[src/rtl/i2c_cfg_pkg.sv]
// Shared definitions for the I2C register-table sequencer.
package i2c_cfg_pkg;

  typedef enum logic [2:0] {
    ST_IDLE,
    ST_START,
    ST_BIT,
    ST_ACK,
    ST_STOP,
    ST_NEXT,
    ST_FIN,
    ST_ERR
  } seq_state_e;

  localparam logic [1:0] Q0 = 2'd0;
  localparam logic [1:0] Q1 = 2'd1;
  localparam logic [1:0] Q2 = 2'd2;
  localparam logic [1:0] Q3 = 2'd3;

  localparam logic [7:0] DEV_ADDR_DEF = 8'h4A;

endpackage

[src/rtl/i2c_phase_div.sv]
// Quarter-phase divider: tick every CLK_DIV cycles plus a 2-bit quarter index.
module i2c_phase_div #(
  parameter int CLK_DIV = 250
) (
  input  logic       clk,
  input  logic       rst,
  input  logic       en,
  input  logic       clr,
  output logic       tick,
  output logic [1:0] qtr
);

  localparam int CNT_W = (CLK_DIV > 1) ? $clog2(CLK_DIV) : 1;

  logic [CNT_W-1:0] cnt_q, cnt_d;
  logic [1:0]       qtr_q, qtr_d;

  assign tick = en && (cnt_q == CNT_W'(CLK_DIV - 1));
  assign qtr  = qtr_q;

  always_comb begin
    cnt_d = cnt_q;
    qtr_d = qtr_q;
    if (clr || !en) begin
      cnt_d = '0;
      qtr_d = '0;
    end else if (tick) begin
      cnt_d = '0;
      qtr_d = qtr_q + 2'd1;
    end else begin
      cnt_d = cnt_q + CNT_W'(1);
    end
  end

  always_ff @(posedge clk or posedge rst) begin
    if (rst) begin
      cnt_q <= '0;
      qtr_q <= '0;
    end else begin
      cnt_q <= cnt_d;
      qtr_q <= qtr_d;
    end
  end

endmodule

[src/rtl/i2c_cfg_sequencer.sv]
// Writes every register-table entry to the video decoder as a 3-byte I2C
// write (device address, sub-address, data), retrying NACKed entries.
module i2c_cfg_sequencer
  import i2c_cfg_pkg::*;
#(
  parameter logic [7:0] DEV_ADDR  = DEV_ADDR_DEF,
  parameter int         NUM_REGS  = 20,
  parameter int         IDX_W     = 5,
  parameter int         CLK_DIV   = 250,
  parameter int         MAX_RETRY = 3
) (
  input  logic             clk,
  input  logic             reset,
  input  logic             start,
  output logic [IDX_W-1:0] cfg_index,
  input  logic [7:0]       cfg_subaddr,
  input  logic [7:0]       cfg_data,
  output logic             scl_oe,
  output logic             sda_oe,
  input  logic             sda_in,
  output logic             busy,
  output logic             done,
  output logic             error
);

  localparam int RTY_W = (MAX_RETRY > 0) ? $clog2(MAX_RETRY + 1) : 1;

  seq_state_e       state_q, state_d;
  logic             scl_oe_q, scl_oe_d;
  logic             sda_oe_q, sda_oe_d;
  logic [IDX_W-1:0] idx_q, idx_d;
  logic [RTY_W-1:0] retry_q, retry_d;
  logic [1:0]       byte_cnt_q, byte_cnt_d;
  logic [2:0]       bit_cnt_q, bit_cnt_d;
  logic [7:0]       shreg_q, shreg_d;
  logic             ok_q, ok_d;
  logic             stop_wait_q, stop_wait_d;
  logic             busy_q, busy_d;
  logic             done_q, done_d;
  logic             error_q, error_d;
  logic             sda_meta_q, sda_sync_q;

  logic       tick;
  logic [1:0] qtr;
  logic       div_clr;

  i2c_phase_div #(.CLK_DIV(CLK_DIV)) u_div (
    .clk  (clk),
    .rst  (reset),
    .en   (busy_q),
    .clr  (div_clr),
    .tick (tick),
    .qtr  (qtr)
  );

  assign cfg_index = idx_q;
  assign scl_oe    = scl_oe_q;
  assign sda_oe    = sda_oe_q;
  assign busy      = busy_q;
  assign done      = done_q;
  assign error     = error_q;

  always_comb begin
    state_d     = state_q;
    scl_oe_d    = scl_oe_q;
    sda_oe_d    = sda_oe_q;
    idx_d       = idx_q;
    retry_d     = retry_q;
    byte_cnt_d  = byte_cnt_q;
    bit_cnt_d   = bit_cnt_q;
    shreg_d     = shreg_q;
    ok_d        = ok_q;
    stop_wait_d = stop_wait_q;
    busy_d      = busy_q;
    done_d      = done_q;
    error_d     = error_q;
    div_clr     = 1'b0;

    if (state_q == ST_IDLE) begin
      if (start) begin
        state_d  = ST_START;
        done_d   = 1'b0;
        error_d  = 1'b0;
        idx_d    = '0;
        retry_d  = '0;
        busy_d   = 1'b1;
        scl_oe_d = 1'b0;
        sda_oe_d = 1'b0;
        div_clr  = 1'b1;
      end
    end else if (tick) begin
      case (state_q)
        ST_START: begin
          case (qtr)
            Q0: begin
              scl_oe_d = 1'b0;
              sda_oe_d = 1'b0;
            end
            Q1: sda_oe_d = 1'b1;
            Q2: scl_oe_d = 1'b1;
            default: begin
              shreg_d    = DEV_ADDR;
              byte_cnt_d = 2'd0;
              bit_cnt_d  = 3'd7;
              state_d    = ST_BIT;
            end
          endcase
        end
        ST_BIT: begin
          case (qtr)
            Q0: sda_oe_d = ~shreg_q[7];
            Q1: scl_oe_d = 1'b0;
            Q2: ;
            default: begin
              scl_oe_d = 1'b1;
              if (bit_cnt_q == 3'd0) begin
                state_d = ST_ACK;
              end else begin
                shreg_d   = {shreg_q[6:0], 1'b0};
                bit_cnt_d = bit_cnt_q - 3'd1;
              end
            end
          endcase
        end
        ST_ACK: begin
          case (qtr)
            Q0: sda_oe_d = 1'b0;
            Q1: scl_oe_d = 1'b0;
            Q2: ok_d = ~sda_sync_q;
            default: begin
              scl_oe_d    = 1'b1;
              stop_wait_d = 1'b0;
              if (ok_q && byte_cnt_q != 2'd2) begin
                shreg_d    = (byte_cnt_q == 2'd0) ? cfg_subaddr : cfg_data;
                byte_cnt_d = byte_cnt_q + 2'd1;
                bit_cnt_d  = 3'd7;
                state_d    = ST_BIT;
              end else begin
                state_d = ST_STOP;
              end
            end
          endcase
        end
        // First pass drives the STOP condition, second pass is bus-free time.
        ST_STOP: begin
          case (qtr)
            Q0: if (!stop_wait_q) sda_oe_d = 1'b1;
            Q1: if (!stop_wait_q) scl_oe_d = 1'b0;
            Q2: if (!stop_wait_q) sda_oe_d = 1'b0;
            default: begin
              if (stop_wait_q) state_d = ST_NEXT;
              stop_wait_d = 1'b1;
            end
          endcase
        end
        ST_NEXT: begin
          if (ok_q && idx_q == IDX_W'(NUM_REGS - 1)) begin
            state_d = ST_FIN;
          end else if (ok_q) begin
            idx_d   = idx_q + IDX_W'(1);
            retry_d = '0;
            state_d = ST_START;
            div_clr = 1'b1;
          end else if (retry_q < RTY_W'(MAX_RETRY)) begin
            retry_d = retry_q + RTY_W'(1);
            state_d = ST_START;
            div_clr = 1'b1;
          end else begin
            state_d = ST_ERR;
          end
        end
        ST_FIN: begin
          done_d  = 1'b1;
          busy_d  = 1'b0;
          state_d = ST_IDLE;
        end
        ST_ERR: begin
          error_d = 1'b1;
          busy_d  = 1'b0;
          state_d = ST_IDLE;
        end
        default: state_d = ST_IDLE;
      endcase
    end
  end

  always_ff @(posedge clk or posedge reset) begin
    if (reset) begin
      state_q     <= ST_IDLE;
      scl_oe_q    <= 1'b0;
      sda_oe_q    <= 1'b0;
      idx_q       <= '0;
      retry_q     <= '0;
      byte_cnt_q  <= '0;
      bit_cnt_q   <= '0;
      shreg_q     <= '0;
      ok_q        <= 1'b0;
      stop_wait_q <= 1'b0;
      busy_q      <= 1'b0;
      done_q      <= 1'b0;
      error_q     <= 1'b0;
      sda_meta_q  <= 1'b1;
      sda_sync_q  <= 1'b1;
    end else begin
      state_q     <= state_d;
      scl_oe_q    <= scl_oe_d;
      sda_oe_q    <= sda_oe_d;
      idx_q       <= idx_d;
      retry_q     <= retry_d;
      byte_cnt_q  <= byte_cnt_d;
      bit_cnt_q   <= bit_cnt_d;
      shreg_q     <= shreg_d;
      ok_q        <= ok_d;
      stop_wait_q <= stop_wait_d;
      busy_q      <= busy_d;
      done_q      <= done_d;
      error_q     <= error_d;
      sda_meta_q  <= sda_in;
      sda_sync_q  <= sda_meta_q;
    end
  end

endmodule

[config.mk]
export PLATFORM = asap7
export DESIGN_NAME = i2c_cfg_sequencer
export DESIGN_NICKNAME = d
export VERILOG_FILES = /design/src/rtl/i2c_cfg_pkg.sv /design/src/rtl/i2c_phase_div.sv /design/src/rtl/i2c_cfg_sequencer.sv
export SDC_FILE = /design/constraint.sdc
export NUM_CORES = 1
export LEC_CHECK = 0
export BUFFER_PORTS_ARGS = -buffer_cell BUFx4_ASAP7_75t_R
export CAP_MARGIN = 20
export CELL_PAD_IN_SITES_DETAIL_PLACEMENT = 0
export CELL_PAD_IN_SITES_GLOBAL_PLACEMENT = 1
export CORE_MARGIN = 1
export CORE_UTILIZATION = 40
export CORNER = WC
export DETAILED_ROUTE_END_ITERATION = 10
export GPL_ROUTABILITY_DRIVEN = 1
export PLACE_DENSITY_LB_ADDON = 0.3
export SETUP_SLACK_MARGIN = 15.0
export SLEW_MARGIN = 25
export SYNTH_ARGS = -nofsm -noshare
export SYNTH_HDL_FRONTEND = slang
export SYNTH_SLANG_ARGS = --single-unit
[constraint.sdc]
# times in ps, capacitances in fF
create_clock -name clk -period 1298 [get_ports clk]
set_clock_uncertainty 15 [all_clocks]
set_input_delay 194.7 -clock clk [delete_from_list [all_inputs] [get_ports clk]]
set_output_delay 194.7 -clock clk [all_outputs]
set_load 1 [all_outputs]
* After elaboration in Yosys (flattened, before gate mapping)
Index checks and enable logic that the tools add are counted.
** Storage, ports and cells
- Bits in registers :: 42
- Input port bits :: 20
- Output and inout bits :: 10
- Logic and storage cells :: 185
** Operators by class
- Add/sub/neg operators :: 6
- $lt $le $gt $ge :: 1
- Equal/unequal tests :: 36
- Multiplexer cells :: 84
- Bitwise gates (word level) :: 3
- Reductions and logical operators :: 38
** Operator list (number)
- $mux 8 :: 8
- $mux 3 :: 18
- $mux 5 :: 6
- $ne 3x3->1 const B :: 10
- $mux 1 :: 29
- $mux 2 :: 12
- $pmux 8 s3 :: 1
- $ne 4x4->1 const B :: 5
- $ne 2x2->1 const B :: 9
- $reduce_bool 2->1 :: 9
- $reduce_and 8->1 :: 2
- $pmux 3 s5 :: 1
- $reduce_and 5->1 :: 3
- $eq 3x3->1 const B :: 4
- $pmux 1 s2 :: 5
- $pmux 3 s3 :: 1
- $reduce_and 3->1 :: 3
- $reduce_and 9->1 :: 1
- $add 8x1->8 const B :: 1
- $eq 8x8->1 const B :: 1
- $reduce_and 7->1 :: 1
- $add 2x1->2 const B :: 3
- $eq 3x2->1 const B :: 2
- $logic_not 3->1 :: 2
- 23 further kinds :: 31

* Logic depth before layout (Yosys ltp)
Gate-level depths: netlist of the first run.
- Depth in word-level cells :: 9
- Mapped depth :: 8

* Modules after synthesis
Synthesis of the first run repeated with hierarchy kept, for this count alone.
** Unflattened totals
- Cells, all modules :: 292
- Area, all modules :: 39.628 µm²
** By module, submodules not included
- i2c_cfg_sequencer :: times used 1, cells each 240, area each 31.916 µm²
- i2c_phase_div :: times used 1, cells each 52, area each 7.713 µm²

* Worst setup path after synthesis of the first run
Ideal clock, no wire load.
- Kind :: reg-to-reg
- Start point :: reg u_div.cnt_q[1]
- End point :: reg byte_cnt_q[1]
- Library setup time :: 37.8 ps
- Arrival time :: 439.5 ps
- Path slack :: 805.7 ps
- Cell stages (with the launch flop) :: 8
- Period minus slack after synthesis :: 492.3 ps
- Cell sequence :: DFFASRHQNx1 > INVx1 > OR5x1 > OR2x2 > BUFx6f > OR4x1 > OR5x1 > OAI21x1
** Between the ends
- Cells in the longest elaborated chain, start to end :: 3
** Ends and longest elaborated chain
- start, declared :: RTL line i2c_phase_div.sv:15 : logic [CNT_W-1:0] cnt_q, cnt_d;
- start signal, assigned :: RTL line i2c_phase_div.sv:40 : cnt_q <= cnt_d;
- $eq 8x8->1 :: RTL line i2c_phase_div.sv:18 : assign tick = en && (cnt_q == CNT_W'(CLK_DIV - 1));
- $logic_and 1x1->1 :: RTL line i2c_phase_div.sv:18
- $reduce_and 6->1 (no line)
- end signal, assigned :: RTL line i2c_cfg_sequencer.sv:210 : byte_cnt_q <= byte_cnt_d;
- end, declared :: RTL line i2c_cfg_sequencer.sv:33 : logic [1:0] byte_cnt_q, byte_cnt_d;
No other way between the ends.
A chain may end at the register's enable or synchronous reset.

* Worst setup path after layout of the first run
- Start point :: reg state_q[1]
- End point :: reg byte_cnt_q[1]
** Between the ends
- Cells in the longest elaborated chain, start to end :: 3
- Elaborated cells on any way between the ends :: 10
- Those cells by class :: 5 x eq/ne; 1 x mux; 1 x bitwise; 3 x reduce/logical
** Ends and longest elaborated chain
- start, declared :: RTL line i2c_cfg_sequencer.sv:28 : seq_state_e state_q, state_d;
- start signal, assigned :: RTL line i2c_cfg_sequencer.sv:205 : state_q <= state_d;
- $eq 3x2->1, or another cell as far along :: RTL line i2c_cfg_sequencer.sv:92 : case (state_q)
- $ne 2x2->1 (no line), or another cell as far along
- $reduce_and 6->1 (no line)
Parallel ways exist; a longest one is shown, timed or not.

==> results of run 1 <==
## cell type report
type                    instances  area share, %
tie cells                      42           4.13
flip-flops and latches         42           35.8
inverters                      36           3.57
clock buffers                   6          0.983
repair buffers                 33           7.50
well taps                      70           4.59
multi-input cells             193           43.1
clock inverters                 2          0.360
## critical path, stage by stage (launching register included)
cell,delay [ps]
DFFASRHQNx1_ASAP7_75t_R,164
INVx1_ASAP7_75t_R,96
AND3x1_ASAP7_75t_R,73
OA21x2_ASAP7_75t_R,43
OR4x1_ASAP7_75t_R,101
OR5x1_ASAP7_75t_R,89
OAI21x1_ASAP7_75t_R,16
## synthesized netlist by cell type
cell type / instances
DFFASRHQNx1_ASAP7_75t_R: 42
INVx1_ASAP7_75t_R: 36
AND3x1_ASAP7_75t_R: 28
AO21x1_ASAP7_75t_R: 25
AND2x2_ASAP7_75t_R: 17
OA21x2_ASAP7_75t_R: 17
OR3x1_ASAP7_75t_R: 17
BUFx2_ASAP7_75t_R: 16
NAND2x1_ASAP7_75t_R: 15
NOR2x1_ASAP7_75t_R: 13
OAI21x1_ASAP7_75t_R: 9
OR4x1_ASAP7_75t_R: 9
AO221x1_ASAP7_75t_R: 8
OR2x2_ASAP7_75t_R: 7
AOI21x1_ASAP7_75t_R: 5
OA211x2_ASAP7_75t_R: 5
AO32x1_ASAP7_75t_R: 3
OR5x1_ASAP7_75t_R: 3
XOR2x2_ASAP7_75t_R: 3
AND4x1_ASAP7_75t_R: 2
AND5x1_ASAP7_75t_R: 2
BUFx6f_ASAP7_75t_R: 2
AO211x2_ASAP7_75t_R: 1
AOI22x1_ASAP7_75t_R: 1
NAND3x1_ASAP7_75t_R: 1
NOR3x1_ASAP7_75t_R: 1
OAI22x1_ASAP7_75t_R: 1
TIEHIx1_ASAP7_75t_R: 1
## worst max-delay path by stage
stage / to / cells past startpoint / from
after detailed placement: byte_cnt_q[1]$_DFFE_PP0P_ / 6 / state_q[1]$_DFFE_PP0P_
after global placement: byte_cnt_q[1]$_DFFE_PP0P_ / 6 / state_q[1]$_DFFE_PP0P_
after global routing: byte_cnt_q[1]$_DFFE_PP0P_ / 6 / state_q[1]$_DFFE_PP0P_
after CTS: byte_cnt_q[1]$_DFFE_PP0P_ / 6 / state_q[1]$_DFFE_PP0P_
final: byte_cnt_q[1]$_DFFE_PP0P_ / 6 / state_q[1]$_DFFE_PP0P_
after floorplan: byte_cnt_q[1]$_DFFE_PP0P_ / 7 / u_div.cnt_q[1]$_DFF_PP0_
## power groups by stage
stage	Sequential [mW]	Combinational [mW]	Clock, mW
3_3_place_gp	0.0377	0.0450	0
2_1_floorplan	0.0333	0.0416	0
6_report	0.0357	0.0476	0.0142
5_1_grt	0.0363	0.0503	0.0154
4_1_cts	0.0371	0.0450	0.0147
3_5_place_dp	0.0378	0.0449	0
## state kept, by name, summed over array words and instances, names as in the netlist
signal / cells
state_q: 3
stop_wait_q: 1
cfg_index: 5
shreg_q: 8
scl_oe: 1
sda_meta_q: 1
u_div.cnt_q: 8
retry_q: 2
ok_q: 1
bit_cnt_q: 3
done: 1
error: 1
u_div.qtr: 2
busy: 1
sda_oe: 1
sda_sync_q: 1
byte_cnt_q: 2
## metal layers
metal  vias up  GRT usage [%]  wire, um
M1        1087              -         -
M2        1584           15.9       307
M3         108           12.7       347
M4          34           1.52        36
M5           0           1.94        26
M6           0              0         0
M7           -              0         0
## cells by family after synthesis
logic type | Yosys count
and+or+nand+nor | 115
AOI/OAI and AO/OA | 75
buffers and inverters | 54
other | 1
DFF | 42
xor gates and xnor gates | 3
## metrics by stage
stage          worst slack [ps]  cells  area (um2)  util [%]
2_1_floorplan               806    331        40.0         -
3_3_place_gp                688    414        43.7      47.5
4_1_cts                     669    422        44.3      48.2
6_report                    664    424        44.5      48.4
5_1_grt                     649    424        44.5      48.4
3_5_place_dp                681    414        43.7      47.5
## layout by cell type, fill, tap and decap left out, types with 9 or more instances in the layout
master                   netlist  final
NAND2x1_ASAP7_75t_R           15     15
OR3x1_ASAP7_75t_R             17     17
BUFx4_ASAP7_75t_R              0     29
AND2x2_ASAP7_75t_R            17     17
DFFASRHQNx1_ASAP7_75t_R       42     42
OA21x2_ASAP7_75t_R            17     17
AND3x1_ASAP7_75t_R            28     28
OAI21x1_ASAP7_75t_R            9      9
OR4x1_ASAP7_75t_R              9      9
NOR2x1_ASAP7_75t_R            13     13
TIEHIx1_ASAP7_75t_R            1     42
AO21x1_ASAP7_75t_R            25     25
INVx1_ASAP7_75t_R             36     35
==> results.cfg, run 1 <==
[grt]
grt_pass1_wl_um = 1180
grt_start_max_net_pins = 24
overflow = 0
grt_usage_pct = 6.53
grt_pass1_vias = 2584

[hold_path]
timing.hold.worst_path_depth = 1
holdCritStartpoint = sda_meta_q$_DFF_PP1_
worstHoldEndpoint = sda_sync_q$_DFF_PP1_
min_path_type = flip-flop to flip-flop

[clocking]
clk_pin_slew_ps = 60
root_buffer = BUFx2_ASAP7_75t_R
clock_latency_ps = 83
postCtsResizedCells = 0
clock-sinks = 42
cts_setup_buffers = 0
cts-buffers-inserted = 5
ctsLongestPathBuffers = 2
cts_htree_levels = 2
postCtsHoldBufs = 0
tritoncts = built

[final_layout]
layout-drive-gt1-share_pct = 26.0
insertedDiodeCount = 0
area_occupied_by_multi_input_gates_um2 = 19.2
layout.area.seq_um2 = 15.9
finalNetCount = 373
fillCellCount = 511
synthToLayoutAreaGrowth_pct = 16.6

[timing]
max-slew-margin-rel_pct = 44.9
hold_ws_ps = 52.9
timing.final.crit_period_ps = 634
fmaxAchievable_mhz = 1580
layout_worst_path_cycle_share_pct = 48.8
rsz0062_at_grt = false
timing_worst_slew_pin_value_ps = 176
timing.setup.tns_ps = 0
finalHoldViolCount = 0
final-max-slew-violation-count = 0
setup_viol_count_final = 0

[critical_path]
worst_setup_end_kind = flip-flop
r2r.worst_path.cells = 6
timing.reg2reg.setup_slack_ps = 664
reg2reg_to = byte_cnt_q[1]$_DFFE_PP0P_
startpoint_type = flip-flop
crit_type = flip-flop to flip-flop
reg2reg_from = state_q[1]$_DFFE_PP0P_
worstPathMaxFanout = 13
worst-endpoint-required_ps = 1331
worstPathArrival_ps = 667

[synthesis]
post-synth-top-area-cell = DFFASRHQNx1_ASAP7_75t_R
synth-compound-area-share_pct = 21.4
dominant_combinational_cell_family_by_area_after_synthesis = simple AND/OR/NAND/NOR gates
most_area_consuming_cells_after_synthesis = DFFASRHQNx1_ASAP7_75t_R (42%), AND3x1_ASAP7_75t_R (6.4%), AO21x1_ASAP7_75t_R (5.7%)
post_synth_num_cell_types = 28
yosys.area_share.xor_xnor_pct = 1.26
synth_seq_area_share_pct = 41.7
mappedNetlistArea_um2 = 38.2
synth.ff_latch_count = 42
synthCells = 290
simple_gate_area_share_of_the_yosys_netlist_pct = 27.5
syn_avg_cell_area_um2 = 0.132
synthDominantCellAreaShare_pct = 41.7
ys.warnings.count = 1
adder_and_majority_gate_portion_of_the_synthesized_area_pct = 0

[routing]
detail_route.wirelength_um = 718
drt_drc_violations_left = 0
first_pass_iteration_count_of_the_detailed_router = 3
vias_per_cell = 6.63
routed_wire_length_per_instance_um = 1.69
detailedRoute.firstIterationViolations = 77
antenna_left = 0
num_vias = 2813

[pwr]
netSwitchingPower_mw = 0.0407
cell_internal_pwr_mw = 0.0563
relative_contribution_of_the_clock_network_to_total_power_pct = 14.5
leakage_nw = 466
power_per_unit_of_standard_cell_area_nw_per_um2 = 2190
totalPowerFinal_mw = 0.0975
worst_ir_drop_vdd_uv = 733
share_comb_of_total_power_pct = 48.9
netSwitchingFraction_pct = 41.8
pwr-share-seq_pct = 36.6

[placement]
gp_congestion = 0.581
io_buffers = 29
detailedPlacementHpwl_um = 536

[die]
die-area_um2 = 138
initial_util_pct = 41.6
core.rowCount = 35
fp.dieH_um = 11.8
die_w_um = 11.8
core_area_um2 = 91.9
ioPinCount = 30

[job]
maxCapViolCount = 0

[outcome]
status = complete, no violations
Note: power is estimated with default switching activity, not from simulation.
==> run 2: changes to the inputs <==
==> constraint.sdc (replaced) <==
# times in ps, capacitances in fF
create_clock -name clk -period 636 [get_ports clk]
set_clock_uncertainty 15 [all_clocks]
set_input_delay 95.4 -clock clk [delete_from_list [all_inputs] [get_ports clk]]
set_output_delay 95.4 -clock clk [all_outputs]
set_load 1 [all_outputs]
==> run 2 against run 1 <==
Compared with the run above:
- first-iteration DRC count stayed put
- worst setup slack worse by 580 ps
- worst hold slack worse by 25 ps
- die area stayed put
- final cell count is 0.94% higher
==> results.cfg, run 2 (synthesis results as in run 1) <==
[clocking]
clock-sinks = 42
ctsLongestPathBuffers = 2
root_buffer = BUFx2_ASAP7_75t_R
clock_latency_ps = 81
clk_pin_slew_ps = 58
postCtsResizedCells = 0
postCtsHoldBufs = 1
cts_setup_buffers = 0
cts-buffers-inserted = 5
cts_htree_levels = 2
tritoncts = built

[placement]
detailedPlacementHpwl_um = 536
io_buffers = 29
gp_congestion = 0.549
numPlacedInstances = 420

[routing]
drt_drc_violations_left = 0
detailedRoute.firstIterationViolations = 77
first_pass_iteration_count_of_the_detailed_router = 4
route.m3.wl_um = 343
num_vias = 2884
wl_m2_um = 290
antenna_left = 0
detail_route.wirelength_um = 720
vias_per_cell = 6.74
routed_wire_length_per_instance_um = 1.68
route.m4.wl_um = 58

[critical_path]
worst-endpoint-required_ps = 672
worstPathMaxFanout = 12
crit_type = flip-flop to flip-flop
worst_setup_end_kind = flip-flop
reg2reg_from = u_div.cnt_q[1]$_DFF_PP0_
worstPathArrival_ps = 587
startpoint_type = flip-flop
worst_setup_path_startpoint = u_div.cnt_q[1]$_DFF_PP0_

[pwr]
power_per_unit_of_standard_cell_area_nw_per_um2 = 4470
leakage_nw = 471
worst_ir_drop_vdd_uv = 1700

[timing]
max-slew-margin-rel_pct = 45.9
final-max-slew-violation-count = 0
rsz0062_at_grt = false
timing_worst_slew_pin_value_ps = 173
fmaxAchievable_mhz = 1810
finalHoldViolCount = 0
timing.final.crit_period_ps = 551
layout_worst_path_cycle_share_pct = 86.6
timing.setup.tns_ps = 0
setup_viol_count_final = 0

[grt]
grt_pass1_vias = 2612
grt_pass1_wl_um = 1200
grt_usage_pct = 6.56
grt_start_max_net_pins = 26
overflow = 0

[hold_path]
holdCritStartpoint = sda_in
min_path_type = input pin to flip-flop

[final_layout]
mostFrequentLayoutCells = DFFASRHQNx1_ASAP7_75t_R (42), TIEHIx1_ASAP7_75t_R (42), INVx1_ASAP7_75t_R (35), BUFx4_ASAP7_75t_R (29), AND3x1_ASAP7_75t_R (28)
final-instance-count-excl-fill = 428
layout-drive-gt1-share_pct = 26.8
synthToLayoutAreaGrowth_pct = 17.3
insertedDiodeCount = 0
finalNetCount = 378

[die]
die-area_um2 = 138
ioPinCount = 30
core_area_um2 = 91.9
initial_util_pct = 41.6
fp.dieH_um = 11.8
die_w_um = 11.8
core.rowCount = 35

[job]
maxCapViolCount = 0

[outcome]
status = complete, no violations
==> run 2: cell count changes in the layout (fill, tap and decap cells not counted) <==
cell	change
BUFx2_ASAP7_75t_R	+6
BUFx3_ASAP7_75t_R	-1
INVx4_ASAP7_75t_R	-1
BUFx6f_ASAP7_75t_R	-1
BUFx8_ASAP7_75t_R	+1
==> run 2: path summary, 6_finish.rpt <==
kind / cells past startpoint / endpoint / slack (ps)
max in group asynchronous: 3 / u_div.qtr[1]$_DFFE_PP0P_ / 405
worst max-delay path: 6 / byte_cnt_q[1]$_DFFE_PP0P_ / 85
min in group asynchronous: 2 / shreg_q[5]$_DFFE_PP0P_ / 41
worst max register to register: 6 / byte_cnt_q[1]$_DFFE_PP0P_ / 85
worst min register to register: 1 / sda_sync_q$_DFF_PP1_ / 53
worst min-delay path: 2 / sda_meta_q$_DFF_PP1_ / 28
==> run 2: critical path, cell delays in order, from the launching register on <==
cell and delay (ps):
DFFASRHQNx1_ASAP7_75t_R 115, INVx1_ASAP7_75t_R 20, OR5x1_ASAP7_75t_R 97, OR2x2_ASAP7_75t_R 64
OR4x1_ASAP7_75t_R 103, OR5x1_ASAP7_75t_R 89, OAI21x1_ASAP7_75t_R 15
==> run 2: cell type report <==
cell class / count / area, um2
tap: 70 / 2.04
fill: 503 / 47.1
timing repair buffer: 38 / 3.62
sequential: 42 / 15.9
inverter: 36 / 1.59
clock inverter: 1 / 0.0729
clock buffer: 6 / 0.539
multi-input combinational: 193 / 19.2
tie: 42 / 1.84
==> run 2: power breakdown <==
group | switching [mW] | total [mW] | internal, mW
Clock | 0.0188 | 0.0298 | 0.0110
Sequential | 0.0126 | 0.0708 | 0.0581
Combinational | 0.0516 | 0.0996 | 0.0476
Total | 0.0831 | 0.200 | 0.117
==> run 2: metrics by stage <==
step           worst slack (ps)  hold slack (ps)  total power, mW  utilization (%)  instance area [um2]
5_1_grt                    67.3             18.8            0.209             48.8                 44.8
2_1_floorplan               144             52.2            0.152                -                 40.0
6_report                   85.0             27.6            0.200             48.8                 44.8
3_3_place_gp                104             54.3            0.171             48.0                 44.1
3_5_place_dp               94.5             55.2            0.171             48.0                 44.1
4_1_cts                    84.0             24.8            0.201             48.8                 44.8
==> run 2: layer usage <==
| layer | part of all wire (%) | GRT usage (%) | vias to the layer above |
|---|---|---|---|
| M1 | - | - | 1096 |
| M2 | 40 | 16.0 | 1584 |
| M3 | 48 | 12.7 | 172 |
| M4 | 8.1 | 1.58 | 32 |
| M5 | 3.9 | 1.88 | 0 |
| M6 | 0 | 0 | 0 |
| M7 | 0 | 0 | - |
==> run 3: changes to the inputs <==
--- a/config.mk
+++ b/config.mk
@@ -12,11 +12,13 @@
 export CORE_MARGIN = 1
 export CORE_UTILIZATION = 40
 export CORNER = WC
+export CTS_CLUSTER_SIZE = 25
 export DETAILED_ROUTE_END_ITERATION = 10
 export GPL_ROUTABILITY_DRIVEN = 1
 export PLACE_DENSITY_LB_ADDON = 0.3
+export RECOVER_POWER = 25
 export SETUP_SLACK_MARGIN = 15.0
-export SLEW_MARGIN = 25
+export SLEW_MARGIN = 5
 export SYNTH_ARGS = -nofsm -noshare
 export SYNTH_HDL_FRONTEND = slang
 export SYNTH_SLANG_ARGS = --single-unit
==> run 3 against run 2 <==
Compared with the run above:
- the flow now finishes with violations (max-slew violations)
- sequential share of layout area is essentially flat
- final cell count is the same
- final area is essentially flat
- critical endpoint unchanged
- largest power group unchanged
- highest routed layer unchanged
==> results.cfg, run 3 (synthesis results as in run 1) <==
[critical_path]
r2r.worst_path.cells = 6
worst-endpoint-required_ps = 672
reg2reg_to = byte_cnt_q[1]$_DFFE_PP0P_
crit_type = flip-flop to flip-flop
worstPathMaxFanout = 12
worstPathArrival_ps = 587
reg2reg_from = u_div.cnt_q[1]$_DFF_PP0_
worst_setup_end_kind = flip-flop
startpoint_type = flip-flop
timing.reg2reg.setup_slack_ps = 85
cp_cell_sequence = INVx1 > OR5x1 > OR2x2 > OR4x1 > OR5x1 > OAI21x1
most_prevalent_standard_cell_on_the_critical_path = OR5x1_ASAP7_75t_R
worst_path_largest_cell_delay_ps = 115
critPathSlowestCell = DFFASRHQNx1_ASAP7_75t_R

[outcome]
status = complete, but fails checks
violations = max-slew violations

[placement]
gp_congestion = 0.549
area_post_placement_um2 = 44.1
numPlacedInstances = 420
io_buffers = 29
place_ws_ps = 94.5
detailedPlacementHpwl_um = 536

[die]
die_w_um = 11.8
fp.dieH_um = 11.8
core_area_um2 = 91.9
ioPinCount = 30
core.rowCount = 35
initial_util_pct = 41.6
die-area_um2 = 138

[timing]
fmaxAchievable_mhz = 1810
finalHoldViolCount = 0
max-slew-margin-rel_pct = -5.33
rsz0062_at_grt = false
timing.final.crit_period_ps = 551
postLayoutSetupSlackWorst_ps = 85.0
layout_worst_path_cycle_share_pct = 86.6
timing_worst_slew_pin_value_ps = 337
setup_viol_count_final = 0
hold_ws_ps = 27.6
final-max-slew-violation-count = 26
timing.setup.tns_ps = 0

[routing]
vias_per_cell = 6.74
wl_m2_um = 290
detail_route.wirelength_um = 720
antenna_left = 0
routed_wire_length_per_instance_um = 1.68
first_pass_iteration_count_of_the_detailed_router = 4
num_vias = 2884
detailedRoute.firstIterationViolations = 77
route.m3.wl_um = 343
route.m4.wl_um = 58
drt_drc_violations_left = 0

[clocking]
clock-sinks = 42
tritoncts = built
clk_pin_slew_ps = 58
ctsLongestPathBuffers = 2
root_buffer = BUFx2_ASAP7_75t_R
cts_setup_buffers = 0
cts-buffers-inserted = 5
cts_htree_levels = 2
clock_latency_ps = 81

[grt]
grt_start_max_net_pins = 26
globalRoutem4Util_pct = 1.58
global_route.usage.m2_pct = 16.0
overflow = 0
grt_pass1_vias = 2612
grt_pass1_wl_um = 1200
busiest_layer = M2
grt.m3_usage_pct = 12.7
grt_usage_pct = 6.56

[hold_path]
holdCritStartpoint = sda_in
timing.hold.worst_path_depth = 2
min_path_type = input pin to flip-flop
worstHoldEndpoint = sda_meta_q$_DFF_PP1_

[final_layout]
layout-drive-gt1-share_pct = 26.5
mostFrequentLayoutCells = DFFASRHQNx1_ASAP7_75t_R (42), TIEHIx1_ASAP7_75t_R (42), INVx1_ASAP7_75t_R (36), BUFx4_ASAP7_75t_R (29), AND3x1_ASAP7_75t_R (28)
finalNetCount = 378
insertedDiodeCount = 0
synthToLayoutAreaGrowth_pct = 17.3
postLayoutCoreUtil_pct = 48.7
final-instance-count-excl-fill = 428
fillCellCount = 504
final_std_cell_area_no_fill_um2 = 44.8

[pwr]
leakage_nw = 471
totalPowerFinal_mw = 0.200
power_per_unit_of_standard_cell_area_nw_per_um2 = 4470
worst_ir_drop_vdd_uv = 1700

[job]
maxCapViolCount = 0
## run 3: cell count changes in the layout (fill, tap and decap cells not counted)
cell               before  now
INVx2_ASAP7_75t_R       1    0
INVx1_ASAP7_75t_R      35   36
## run 3: worst max path at each step
| stage | cells after the start | slack, ps | start | end |
|---|---|---|---|---|
| 4_1_cts | 6 | 84 | u_div.cnt_q[1]$_DFF_PP0_ | byte_cnt_q[1]$_DFFE_PP0P_ |
| 3_5_place_dp | 6 | 95 | u_div.cnt_q[1]$_DFF_PP0_ | byte_cnt_q[1]$_DFFE_PP0P_ |
| 6_report | 6 | 85 | u_div.cnt_q[1]$_DFF_PP0_ | byte_cnt_q[1]$_DFFE_PP0P_ |
| 2_1_floorplan | 7 | 144 | u_div.cnt_q[1]$_DFF_PP0_ | byte_cnt_q[1]$_DFFE_PP0P_ |
| 5_1_grt | 6 | 67 | u_div.cnt_q[1]$_DFF_PP0_ | byte_cnt_q[1]$_DFFE_PP0P_ |
| 3_3_place_gp | 6 | 104 | u_div.cnt_q[1]$_DFF_PP0_ | byte_cnt_q[1]$_DFFE_PP0P_ |
## run 3: area by class of cell
| type | count | area [um2] | area share [%] |
|---|---|---|---|
| Sequential cell | 42 | 15.9 | 35.6 |
| Clock inverter | 1 | 0.0729 | 0.163 |
| Multi-Input combinational cell | 193 | 19.2 | 42.8 |
| Tie cell | 42 | 1.84 | 4.10 |
| Inverter | 36 | 1.57 | 3.52 |
| Clock buffer | 6 | 0.539 | 1.20 |
| Tap cell | 70 | 2.04 | 4.56 |
| Timing Repair Buffer | 38 | 3.62 | 8.08 |
## run 3: critical path, delay by kind of cell (launching register included)
kind	cells	cell delay, ps
buffers and inverters	1	20
flip-flops	1	115
AO/OA/AOI/OAI	1	15
AND/OR/NAND/NOR	4	352
## run 3: where the power goes
part           switching, mW  leakage (nW)  internal [mW]
Sequential            0.0126          85.2         0.0581
Combinational         0.0516           376         0.0476
Clock                 0.0188          9.08         0.0110
## run 3: what timing repair did
item	in CTS	in global routing
hold buffers	1	0
resized for setup	0	0
hold endpoints to repair	1	0
## run 3: layer usage
layer,part of all wire (%),vias up
M5,3.9,0
M4,8.1,32
M7,0,-
M1,-,1096
M2,40,1584
M3,48,172
M6,0,0
